[src/rtl/alu_registers.sv]
// alu_registers: 16 x 8-bit register file (2 write ports, 2 read ports) feeding a combinational ALU.
// Latency: writes land on the rising clk edge; reads and ALU results are combinational (0 cycles).
// Backpressure: none; every write strobe is accepted on the edge it is presented.
//
// Optional feature macro: REGFILE_BYPASS_EN
//   defined   -> read ports forward same-cycle write data (port 1 has priority)
//   undefined -> read ports return stored contents only
//
// Ports:
//   clk, rst                     rising-edge clock, synchronous active-high reset (clears all registers)
//   write0/dstreg0/dstval0       write port 0 (enable, index, data)
//   write1/dstreg1/dstval1       write port 1 (enable, index, data); wins over port 0 on same index
//   argreg0/argreg1              read indices, also ALU operands A and B
//   argval0/argval1              read data
//   argval                       {argval1, argval0}, 16-bit address form (e.g. PC = {r15, r14})
//   alu_en/alu_fn                opcode bit 15 / bits 14:12
//   alu_y/alu_carry              ALU result and carry/flag
module alu_registers #(
    parameter int WIDTH_WORD = 8,
    parameter int WIDTH_SEG  = 4
) (
    input  logic                    clk,
    input  logic                    rst,
    input  logic                    write0,
    input  logic [WIDTH_SEG-1:0]    dstreg0,
    input  logic [WIDTH_WORD-1:0]   dstval0,
    input  logic                    write1,
    input  logic [WIDTH_SEG-1:0]    dstreg1,
    input  logic [WIDTH_WORD-1:0]   dstval1,
    input  logic [WIDTH_SEG-1:0]    argreg0,
    input  logic [WIDTH_SEG-1:0]    argreg1,
    output logic [WIDTH_WORD-1:0]   argval0,
    output logic [WIDTH_WORD-1:0]   argval1,
    output logic [2*WIDTH_WORD-1:0] argval,
    input  logic                    alu_en,
    input  logic [2:0]              alu_fn,
    output logic [WIDTH_WORD-1:0]   alu_y,
    output logic                    alu_carry
);

    localparam int NREG = 2 ** WIDTH_SEG;

    typedef enum logic [2:0] {
        FN_ADD = 3'b000,
        FN_SUB = 3'b001,
        FN_AND = 3'b010,
        FN_OR  = 3'b011,
        FN_NOT = 3'b100,
        FN_MV  = 3'b101,
        FN_LT  = 3'b110,
        FN_EQ  = 3'b111
    } alu_fn_t;

    logic [WIDTH_WORD-1:0] regs [NREG];

    // ------------------------------------------------------------------
    // Register file storage. Port 1 is assigned after port 0 so that it
    // takes precedence when both ports target the same register.
    // ------------------------------------------------------------------
    always_ff @(posedge clk) begin
        if (rst) begin
            for (int i = 0; i < NREG; i++) begin
                regs[i] <= '0;
            end
        end else begin
            if (write0) begin
                regs[dstreg0] <= dstval0;
            end
            if (write1) begin
                regs[dstreg1] <= dstval1;
            end
        end
    end

    // ------------------------------------------------------------------
    // Read ports
    // ------------------------------------------------------------------
    logic [WIDTH_WORD-1:0] rd0;
    logic [WIDTH_WORD-1:0] rd1;

`ifdef REGFILE_BYPASS_EN
    // Forwarding is suppressed during reset: the write is discarded at the
    // edge, so the read ports show stored contents just like the plain build.
    logic fwd0_p0;
    logic fwd0_p1;
    logic fwd1_p0;
    logic fwd1_p1;

    assign fwd0_p0 = !rst && write0 && (dstreg0 == argreg0);
    assign fwd0_p1 = !rst && write1 && (dstreg1 == argreg0);
    assign fwd1_p0 = !rst && write0 && (dstreg0 == argreg1);
    assign fwd1_p1 = !rst && write1 && (dstreg1 == argreg1);

    always_comb begin
        rd0 = regs[argreg0];
        if (fwd0_p1) begin
            rd0 = dstval1;
        end else if (fwd0_p0) begin
            rd0 = dstval0;
        end
    end

    always_comb begin
        rd1 = regs[argreg1];
        if (fwd1_p1) begin
            rd1 = dstval1;
        end else if (fwd1_p0) begin
            rd1 = dstval0;
        end
    end
`else
    assign rd0 = regs[argreg0];
    assign rd1 = regs[argreg1];
`endif

    assign argval0 = rd0;
    assign argval1 = rd1;
    assign argval  = {rd1, rd0};

    // ------------------------------------------------------------------
    // ALU. Sum and difference are computed one bit wider so the top bit
    // is the carry-out (ADD) or the borrow (SUB).
    // ------------------------------------------------------------------
    logic [WIDTH_WORD:0] sum_ext;
    logic [WIDTH_WORD:0] diff_ext;

    assign sum_ext  = {1'b0, rd0} + {1'b0, rd1};
    assign diff_ext = {1'b0, rd0} - {1'b0, rd1};

    always_comb begin
        alu_y     = '0;
        alu_carry = 1'b0;
        if (alu_en) begin
            case (alu_fn_t'(alu_fn))
                FN_ADD: begin
                    alu_y     = sum_ext[WIDTH_WORD-1:0];
                    alu_carry = sum_ext[WIDTH_WORD];
                end
                FN_SUB: begin
                    alu_y     = diff_ext[WIDTH_WORD-1:0];
                    alu_carry = diff_ext[WIDTH_WORD];
                end
                FN_AND: alu_y = rd0 & rd1;
                FN_OR:  alu_y = rd0 | rd1;
                FN_NOT: alu_y = ~rd0;
                FN_MV:  alu_y = rd0;
                // The borrow of A-B is exactly the unsigned A<B flag.
                FN_LT:  alu_carry = diff_ext[WIDTH_WORD];
                FN_EQ:  alu_carry = (rd0 == rd1);
                default: begin
                    alu_y     = '0;
                    alu_carry = 1'b0;
                end
            endcase
        end
    end

endmodule

[config.mk]
export PLATFORM = ihp-sg13g2
export DESIGN_NAME = alu_registers
export DESIGN_NICKNAME = d
export VERILOG_FILES = /design/src/rtl/alu_registers.sv
export SDC_FILE = /design/constraint.sdc
export NUM_CORES = 1
export LEC_CHECK = 0
export ABC_AREA = 0
export BUFFER_PORTS_ARGS = -buffer_cell sg13g2_buf_2
export CAP_MARGIN = 10
export CORE_UTILIZATION = 35
export CTS_CLUSTER_DIAMETER = 40
export DETAILED_ROUTE_END_ITERATION = 8
export PLACE_DENSITY = 0.6
export REMOVE_ABC_BUFFERS = 1
export SETUP_SLACK_MARGIN = 0.02
export SYNTH_ARGS = -nofsm -noshare
export SYNTH_HDL_FRONTEND = slang
export SYNTH_SLANG_ARGS = --single-unit
[constraint.sdc]
create_clock -name clk -period 2.55 [get_ports clk]
set_clock_uncertainty 0.1 [all_clocks]
set_input_delay 0.255 -clock clk [delete_from_list [all_inputs] [get_ports clk]]
set_output_delay 0.255 -clock clk [all_outputs]
set_load 0.005 [all_outputs]
After elaboration in Yosys (flattened, before gate mapping)

Memories as Yosys holds them, arrays and structs flattened.
Index checks and enable logic that the tools add are counted.

Register bits: 0
Memory bits (writable): 128
Word-level logic and storage cells: 36
Memories kept: 1

Memory list:

| name | words | width | read ports | clocked after Yosys merged registers in | wr ports | RTL line | RTL |
|---|---|---|---|---|---|---|---|
| regs | 16    | 8     | 2          | 0                                       | 16       | 54       | `logic [WIDTH_WORD-1:0] regs [NREG];` |

$add $sub $neg: 2
Equal/unequal tests: 8
Mux-type cells: 18
Bitwise gates (word level): 3
Reduce and logical (&&, ||, !) cells: 4

Operators by type and width:

| cell                                                 | number |
|---|---|
| one-hot mux 8 bit (6 select lines)                   | 1 |
| two-way mux 8 bit                                    | 3 |
| OR reduction 8 bit                                   | 2 |
| equality test 3 bit (second input constant)          | 4 |
| two-way mux 1 bit                                    | 11 |
| adder 8 x 8 -> 9 bit                                 | 1 |
| subtractor 8 x 8 -> 9 bit                            | 1 |
| AND 8 bit                                            | 1 |
| equality test 8 bit                                  | 1 |
| two-way mux 4 bit                                    | 2 |
| inverter 8 bit                                       | 1 |
| OR 8 bit                                             | 1 |
| equality test 3 x 2 -> 1 bit (second input constant) | 2 |
| equality test 3 x 1 -> 1 bit (second input constant) | 1 |
| logical NOT 3 bit                                    | 1 |
| one-hot mux 1 bit (3 select lines)                   | 1 |
| OR reduction 2 bit                                   | 1 |

Logic depth before layout (Yosys ltp)

Gate-level depths: netlist of run 1.

Depth after elaboration: 5
Depth in mapped cells: 16
Gate-level depth less buffers: 12

Worst setup path before layout of run 1

Ideal clock, no wire load.

Path kind: input -> output
Start: input port argreg1[2]
End: output port alu_y[7]
Arrival: 2.063 ns
Data required time: 2.195 ns
Slack: 0.132 ns
Stages on the path: 14
Buffers on the path: 5
Path through: buf_8 > buf_16 > buf_4 > buf_4 > mux4_1 > mux4_1 > buf_2 > nor2_1 > nor2b_1 > a221oi_1 > nor2_1 > o21ai_1 > nand4_1 > a21oi_1

Cells in the longest elaborated chain, start to end: 4
Elaborated cells on any way between the ends: 7

Ends and longest elaborated chain:

| element                                                                  | RTL line | RTL |
|---|---|---|
| start: declaration                                                       | 31       | `input logic [WIDTH_SEG-1:0] argreg1,` |
| memory read (16 x 8 bit) *                                               | --       |  |
| via argval[13]                                                           | 34       | `output logic [2*WIDTH_WORD-1:0] argval,` |
| subtractor 8 x 8 -> 9 bit / adder 8 x 8 -> 9 bit (equally long branches) | 128, 127 |  |
| one-hot mux 8 bit (6 select lines) *                                     | 134      | `case (alu_fn_t'(alu_fn))` |
| two-way mux 8 bit *                                                      | 133      | `if (alu_en) begin` |
| end: declaration                                                         | 37       | `output logic [WIDTH_WORD-1:0] alu_y,` |

The timed path passes the listed nets; every way through them passes the cells marked *.

==> summary.md, run 1 <==
| Metric | Value |
|---|---|
| Status | `finished with violations` |
| Violated checks | `fanout limit, setup timing` |
| Largest net degree at the start of global routing | `17` |
| Final slew viol count | `0` |
| Final worst slack | `-0.172 ns` |
| Hold crit path type | `primary input to flop` |
| Per-cell routed wire length | `31.6 µm` |
| Min-delay src | `dstval0[1]` |
| H-tree lvl count | `5` |
| First-pass GRT wire length | `63,700 µm` |
| CTS Root Cell | `buf_8` |
| Initial core utilization | `35.4%` |
| #FFs+latches synth | `128` |
| First-pass DRT Iterations | `4` |
| Tot GR Track Use | `8.71%` |
| Critical path data required time | `2.19 ns` |
| Pwr per Cell Area | `297 mW/mm²` |
| RR Startpoint | `regs[1][1]` |
| Placer Congestion | `0.550` |
| Syn Inst Count | `1,034` |
| Largest regs | `regs x128` |
| Tot Pwr | `6.02 mW` |
| Arr. time, crit path | `2.37 ns` |
| CTS tree | `done` |
| Dpl cells | `1,298` |
| Max-fanout violation count | `1` |
| Worst Setup Start Kind | `flop` |
| Die Ht | `253 µm` |
| Vias | `8,746` |
| R2r setup slk | `1.96 ns` |
| Clock Path Buffers | `3` |
| Hold Crit Depth | `3` |
| Die area | `0.0638 mm²` |
| ANT nets after route | `0` |
| Initial antenna violation count | `0` |
| Die width | `253 µm` |
| Initial drt markers | `617` |
| Port Buffers | `80` |
| Setup violators final | `6` |
| Min Tclk post-route | `2.72 ns` |
| Post-detail-place hpwl | `34,700 µm` |
| DRT Wirelength | `43,000 µm` |
| GR Overflow Total | `0` |
| Max VDD drop | `0.0210 V` |
| Share of cells above drive strength 1 | `14.1%` |
| R2R depth | `3` |
| Peak Freq | `367 MHz` |
| Worst slew pin tran | `0.851 ns` |
| Via/cell ratio | `6.42` |
| Top reg by flops | `regs` |
| # DRC | `0` |
| Final Cycle Share | `107%` |
| Synthesized area | `0.0166 mm²` |
| Row count | `57` |
| CTS Buf Count | `49` |
| Tapcells | `0` |
| Warnings, synthesis | `1` |
| Post-synthesis cell type count | `35` |
| Core ar. | `0.0467 mm²` |
| Clk sinks | `128` |
| Max reg flops | `128` |
| P&R area growth vs syn | `22.7%` |
| RR Endpoint | `regs[1][1]` |
| Setup crit end kind | `primary output` |
| Clk Latency, worst-skew pair | `0.37 ns` |
| N_diodes | `0` |
| LEAKAGE | `1760 nW` |
| Avg Inst Size Synth | `16.0 µm²` |
| Nets | `1,404` |
| Final Non-Filler Cells | `1,362` |
| Slew margin rel. | `66.0%` |
| Max cap viols | `0` |
| Yosys top cell by area | `dfrbpq_1` |
| Worst-path clk slew | `0.02 ns` |
| Final Hold Viols | `0` |
| Synth top area share | `37.9%` |
| IO Count | `81` |
| Worst Hold End | `regs[9][1]` |
| RSZ-0062 raised after global routing | `yes` |
| Seq/Total Area, Yosys | `37.9%` |
| Largest cells by area after synthesis | `dfrbpq_1 38%, mux4_1 17%, nand2_1 13%` |
| Worst-path fanout max | `4` |
| Vias in the first global route | `8,772` |
| Critical path type | `flop to primary output` |
-- through the flow --
stage / setup TNS [ns] / utilization, % / setup slack (ns) / cell area, µm² / hold WS (ns)
2_1_floorplan: 0 / - / 0.256 / 16300 / 0.170
3_3_place_gp: -0.323 / 39.6 / -0.110 / 18500 / 0.179
3_5_place_dp: -0.429 / 39.6 / -0.154 / 18500 / 0.189
4_1_cts: -0.742 / 43.1 / -0.162 / 20200 / 0.0000183
5_1_grt: -1.66 / 43.4 / -0.309 / 20300 / 0.0158
6_report: -0.781 / 43.4 / -0.172 / 20300 / 0.0186
-- placed cells by master (no fill, tap or decap), types with 4 or more instances in the layout --
cell,instances
dfrbpq_2,14
buf_1,157
nor2b_1,29
mux4_1,76
nand2b_1,12
o21ai_1,26
buf_8,44
a22oi_1,147
buf_4,5
buf_16,17
nand2_1,288
a21o_1,8
nor2_1,41
buf_2,99
tiehi,128
nand3_1,11
a221oi_1,6
or2_1,9
dfrbpq_1,114
nor2_2,4
nor3_1,24
inv_1,23
xnor2_1,12
and2_1,20
a21oi_1,21
-- synth_stat cells --
| library cell | count |
|---|---|
| nand2_1 | 288 |
| a22oi_1 | 147 |
| dfrbpq_1 | 128 |
| buf_1 | 97 |
| mux4_1 | 76 |
| nor2_1 | 44 |
| nor2b_1 | 30 |
| o21ai_1 | 26 |
| inv_1 | 24 |
| nor3_1 | 24 |
| a21oi_1 | 23 |
| and2_1 | 21 |
| nand2b_1 | 12 |
| xnor2_1 | 12 |
| nand3_1 | 11 |
| buf_2 | 9 |
| or2_1 | 9 |
| a21o_1 | 8 |
| buf_4 | 7 |
| buf_8 | 7 |
| a221oi_1 | 6 |
| buf_16 | 3 |
| mux2_1 | 3 |
| nand4_1 | 3 |
| nor4_1 | 3 |
| xor2_1 | 3 |
| or3_1 | 2 |
| and3_1 | 1 |
| and4_1 | 1 |
| inv_4 | 1 |
| nand2_2 | 1 |
| nand3b_1 | 1 |
| nor2_2 | 1 |
| nor3_2 | 1 |
| tiehi | 1 |
-- layout make-up --
cell class,instances,area [µm²]
multi-input cells,757,8980
flip-flops and latches,128,6300
tie cells,128,929
clock buffers,49,1500
inverters,25,154
fillers,2852,26400
repair buffers,275,2450
-- power breakdown --
| part | internal [mW] | total [mW] | switching (mW) |
|---|---|---|---|
| clock | 1.86 | 2.62 | 0.766 |
| sequential | 2.79 | 2.81 | 0.0270 |
| combinational | 0.284 | 0.584 | 0.300 |
-- cell families after synthesis --
family / after synthesis / share of synthesized area [%]
AOI/OAI and AO/OA: 210 / 13.5
xor gates and xnor gates: 15 / 1.32
buffers and inverters: 148 / 8.03
DFF: 128 / 37.9
muxes: 79 / 17.8
other: 1 / 0.0438
and+or+nand+nor: 453 / 21.4
-- repair_timing --
| item | CTS | global route |
|---|---|---|
| hold buffers | 1 | 1 |
| setup buffers | 9 | 6 |
| endpoints found under the hold margin | 1 | 1 |
| gates resized for setup | 22 | 20 |
| pin swaps | 13 | 12 |
| endpoints found under the setup margin | 7 | 8 |
-- critical path, stage by stage, from the launching register on --
cell and delay [ns]:
dfrbpq_2 0.19, mux4_1 0.21, mux4_1 0.26, or2_1 0.14
a21o_1 0.14, a221oi_1 0.19, buf_2 0.14, nor2_2 0.04
a221oi_1 0.19, buf_2 0.14, nor2b_2 0.04, a221oi_1 0.13
a21oi_1 0.10, buf_2 0.09
-- layer usage --
layer   up-vias  wire length [µm]  global-route usage (%)
Metal3      316             19900                    14.6
Metal1     4379                 -                       -
Metal2     4047             20600                    20.4
Metal4        4              2430                   0.535
Metal5        -                50                       0
-- worst max-delay path by stage --
stage / start / to / depth (start not counted)
floorplan: argreg0[0] / alu_y[7] / 11
global placement: argreg1[2] / alu_y[7] / 14
detailed placement: argreg1[2] / alu_carry / 14
CTS: regs[15][1] / alu_y[7] / 13
global route: regs[9][1] / alu_carry / 12
finish: regs[9][1] / alu_carry / 13
Note: power is estimated with default switching activity, not from simulation.
==> run 2, diff against run 1 <==
==> constraint.sdc (replaced) <==
create_clock -name clk -period 2.8 [get_ports clk]
set_clock_uncertainty 0.1 [all_clocks]
set_input_delay 0.28 -clock clk [delete_from_list [all_inputs] [get_ports clk]]
set_output_delay 0.28 -clock clk [all_outputs]
set_load 0.005 [all_outputs]
==> run 2 against run 1 <==
Against the previous run: the flow finishes with violations (fanout limit); non-clock buffer count is 50 lower; core utilization shrank 1.2 points; setup slack better by 0.21 ns; register-to-register slack gained 0.26 ns; power shrank 9.3%; via count down 1.7%; die area stayed put; cell count down 3.7%; critical path depth rose by 1; combinational power shrank 13%; largest power group unchanged.
==> summary.md, run 2 (synthesis gave the netlist of run 1 again) <==
| Metric | Value |
|---|---|
| Status | `finished with violations (unchanged)` |
| Violated checks | `fanout limit (was fanout limit, setup timing)` |
| P&R area growth vs syn | `19.4% (was 22.7%)` |
| Hold crit path type | `primary input to flop (unchanged)` |
| # DRC | `0 (unchanged)` |
| GR Overflow Total | `0 (unchanged)` |
| Die width | `253 µm (unchanged)` |
| Clk sinks | `128 (unchanged)` |
| Max VDD drop | `0.0252 V (was 0.0210 V)` |
| H-tree lvl count | `5 (unchanged)` |
| Vias in the first global route | `8,447 (was 8,772)` |
| Critical path type | `flop to primary output (unchanged)` |
| IO Count | `81 (unchanged)` |
| CTS Buf Count | `49 (unchanged)` |
| Metal2 wire length | `20,400 µm (was 20,600 µm)` |
| Largest regs | `regs x128 (unchanged)` |
| ANT nets after route | `0 (unchanged)` |
| Max reg flops | `128 (unchanged)` |
| First-pass GRT wire length | `63,400 µm (was 63,700 µm)` |
| Initial antenna violation count | `0 (unchanged)` |
| Clock Path Buffers | `3 (unchanged)` |
| Die area | `0.0638 mm² (unchanged)` |
| Commonest cells after routing, fill and taps aside | `288 x nand2_1, 147 x a22oi_1, 128 x tiehi (was 288 x nand2_1, 157 x buf_1, 147 x a22oi_1)` |
| N_diodes | `0 (unchanged)` |
| Pwr per Cell Area | `276 mW/mm² (was 297 mW/mm²)` |
| Min Tclk post-route | `2.76 ns` |
| Final slew viol count | `0 (unchanged)` |
| Metal4 wire length | `2610 µm (was 2430 µm)` |
| Core ar. | `0.0467 mm² (unchanged)` |
| Via/cell ratio | `6.56 (was 6.42)` |
| Worst slew pin tran | `0.784 ns (was 0.851 ns)` |
| RSZ-0062 raised after global routing | `yes (unchanged)` |
| Worst-path cell chain | `mux4_1 -> mux4_1 -> or2_1 -> a21o_1 -> a221oi_1 -> buf_2 -> o21ai_1 -> a221oi_1 -> nor2_1 -> buf_1 -> nand2_1 -> nand4_1 -> a21oi_1 -> buf_2 (was mux4_1 -> mux4_1 -> or2_1 -> a21o_1 -> a221oi_1 -> buf_2 -> nor2_2 -> a221oi_1 -> buf_2 -> nor2b_2 -> a221oi_1 -> a21oi_1 -> buf_2)` |
| First-pass DRT Iterations | `5 (was 4)` |
| Fin util | `42.3% (was 43.4%)` |
| CP Buf/Inv Count | `3 (unchanged)` |
| Tapcells | `0 (unchanged)` |
| Nets | `1,354 (was 1,404)` |
| Max-fanout violation count | `1 (unchanged)` |
| Top reg by flops | `regs (unchanged)` |
| Critical path data required time | `2.42 ns (was 2.19 ns)` |
| Slew margin rel. | `68.7% (was 66.0%)` |
| Largest net degree at the start of global routing | `17 (unchanged)` |
| CTS Root Cell | `buf_8 (unchanged)` |
| Post-detail-place hpwl | `34,400 µm (was 34,700 µm)` |
| Clk Latency, worst-skew pair | `0.37 ns (about the same)` |
| Setup crit end kind | `primary output (unchanged)` |
| Worst-path fanout max | `4 (unchanged)` |
| CTS tree | `done (unchanged)` |
| Worst-path clk slew | `0.02 ns (about the same)` |
| Wire length on Metal3 | `20,500 µm (was 19,900 µm)` |
| Tot GR Track Use | `8.81% (was 8.71%)` |
| Vias | `8,601 (was 8,746)` |
| Slowest cell on crit path | `mux4_1 (unchanged)` |
| Largest stage delay on the critical path | `0.25 ns (was 0.26 ns)` |
| Max cap viols | `0 (unchanged)` |
| Initial core utilization | `35.4% (unchanged)` |
| R2r setup slk | `2.22 ns (was 1.96 ns)` |
| LEAKAGE | `1780 nW (was 1760 nW)` |
| Final Hold Viols | `0 (unchanged)` |
| Setup violators final | `0 (was 6)` |
| Per-cell routed wire length | `33.2 µm (was 31.6 µm)` |
| Most common cell after layout, fill and taps aside | `nand2_1 (unchanged)` |
| Initial drt markers | `649 (was 617)` |
| Peak Freq | `362 MHz` |
| Final Cycle Share | `98.6%` |
| Row count | `57 (unchanged)` |
| Arr. time, crit path | `2.38 ns (was 2.37 ns)` |
| DRT Wirelength | `43,500 µm (was 43,000 µm)` |
| Share of cells above drive strength 1 | `12.7% (was 14.1%)` |
| Top delay family on crit path | `compound AO/OA/AOI/OAI gates (unchanged)` |
| Tot Pwr | `5.46 mW (was 6.02 mW)` |
| Port Buffers | `80 (unchanged)` |
| Die Ht | `253 µm (unchanged)` |
| Placer Congestion | `0.557 (was 0.550)` |
| Worst Setup Start Kind | `flop (unchanged)` |
==> run 2: cell count changes in the layout (fill, tap and decap cells not counted), moves of 2 or more <==
| cell | before | now |
|---|---|---|
| buf_1 | 157 | 119 |
| nor2_2 | 4 | 1 |
| buf_2 | 99 | 95 |
| dfrbpq_1 | 114 | 122 |
| a21oi_1 | 21 | 23 |
| a21oi_2 | 2 | 0 |
| buf_8 | 44 | 40 |
| dlygate4sd3_1 | 2 | 0 |
| nor2_1 | 41 | 44 |
| dfrbpq_2 | 14 | 6 |
==> run 2: what timing repair did <==
item / CTS / global route
endpoints found under the setup margin: 2 / 5
pin swaps: 1 / 13
cloned: 0 / 0
setup buffers: 1 / 23
hold buffers: 0 / 0
resized for setup: 0 / 13
==> run 2: layout make-up <==
| cell class | instances | area, µm² |
|---|---|---|
| tie cells | 128 | 929 |
| flip-flops and latches | 128 | 6280 |
| inverters | 25 | 142 |
| multi-input cells | 757 | 8960 |
| fillers | 2904 | 27000 |
| clock buffers | 49 | 1500 |
| repair buffers | 225 | 1950 |
==> run 2: per-stage QoR <==
step / hold slack, ns / setup WS, ns / instances / instance area [µm²] / TNS (ns)
after floorplan: 0.170 / 0.456 / 1038 / 16300 / 0
final: 0.0367 / 0.0380 / 1312 / 19800 / 0
after global placement: 0.183 / 0.0770 / 1239 / 18000 / 0
after detailed placement: 0.185 / 0.0543 / 1239 / 18000 / 0
after CTS: 0.0164 / 0.0299 / 1289 / 19600 / 0
after global routing: 0.00141 / -0.148 / 1312 / 19800 / -0.414
==> run 2: tightest hold or removal path: cells and delay by family <==
family | cells | cell delay [ns]
AND/OR/NAND/NOR | 1 | 0.04
buffers and inverters | 1 | 0.07
AO/OA/AOI/OAI | 1 | 0.05
==> run 2: routing by layer <==
layer	global-route usage, %	part of all wire (%)	vias up
Metal1	-	-	4258
Metal2	20.0	47	4051
Metal3	14.9	47	286
Metal4	0.832	6.0	6
Metal5	0	0.12	-
==> run 2: power by group <==
group	switching, mW	total (mW)	internal, mW
logic	0.267	0.506	0.239
registers	0.0258	2.56	2.54
clock network	0.701	2.39	1.69
total	0.994	5.46	4.47
==> run 2: final timing paths <==
| path | start | end | depth (start not counted) |
|---|---|---|---|
| worst max-delay path | regs[6][1] | alu_y[7] | 14 |
| worst min-delay path | dstval0[4] | regs[13][4] | 3 |
| worst max register to register | regs[9][1] | regs[9][1] | 3 |
| worst min register to register | regs[7][3] | regs[7][3] | 2 |
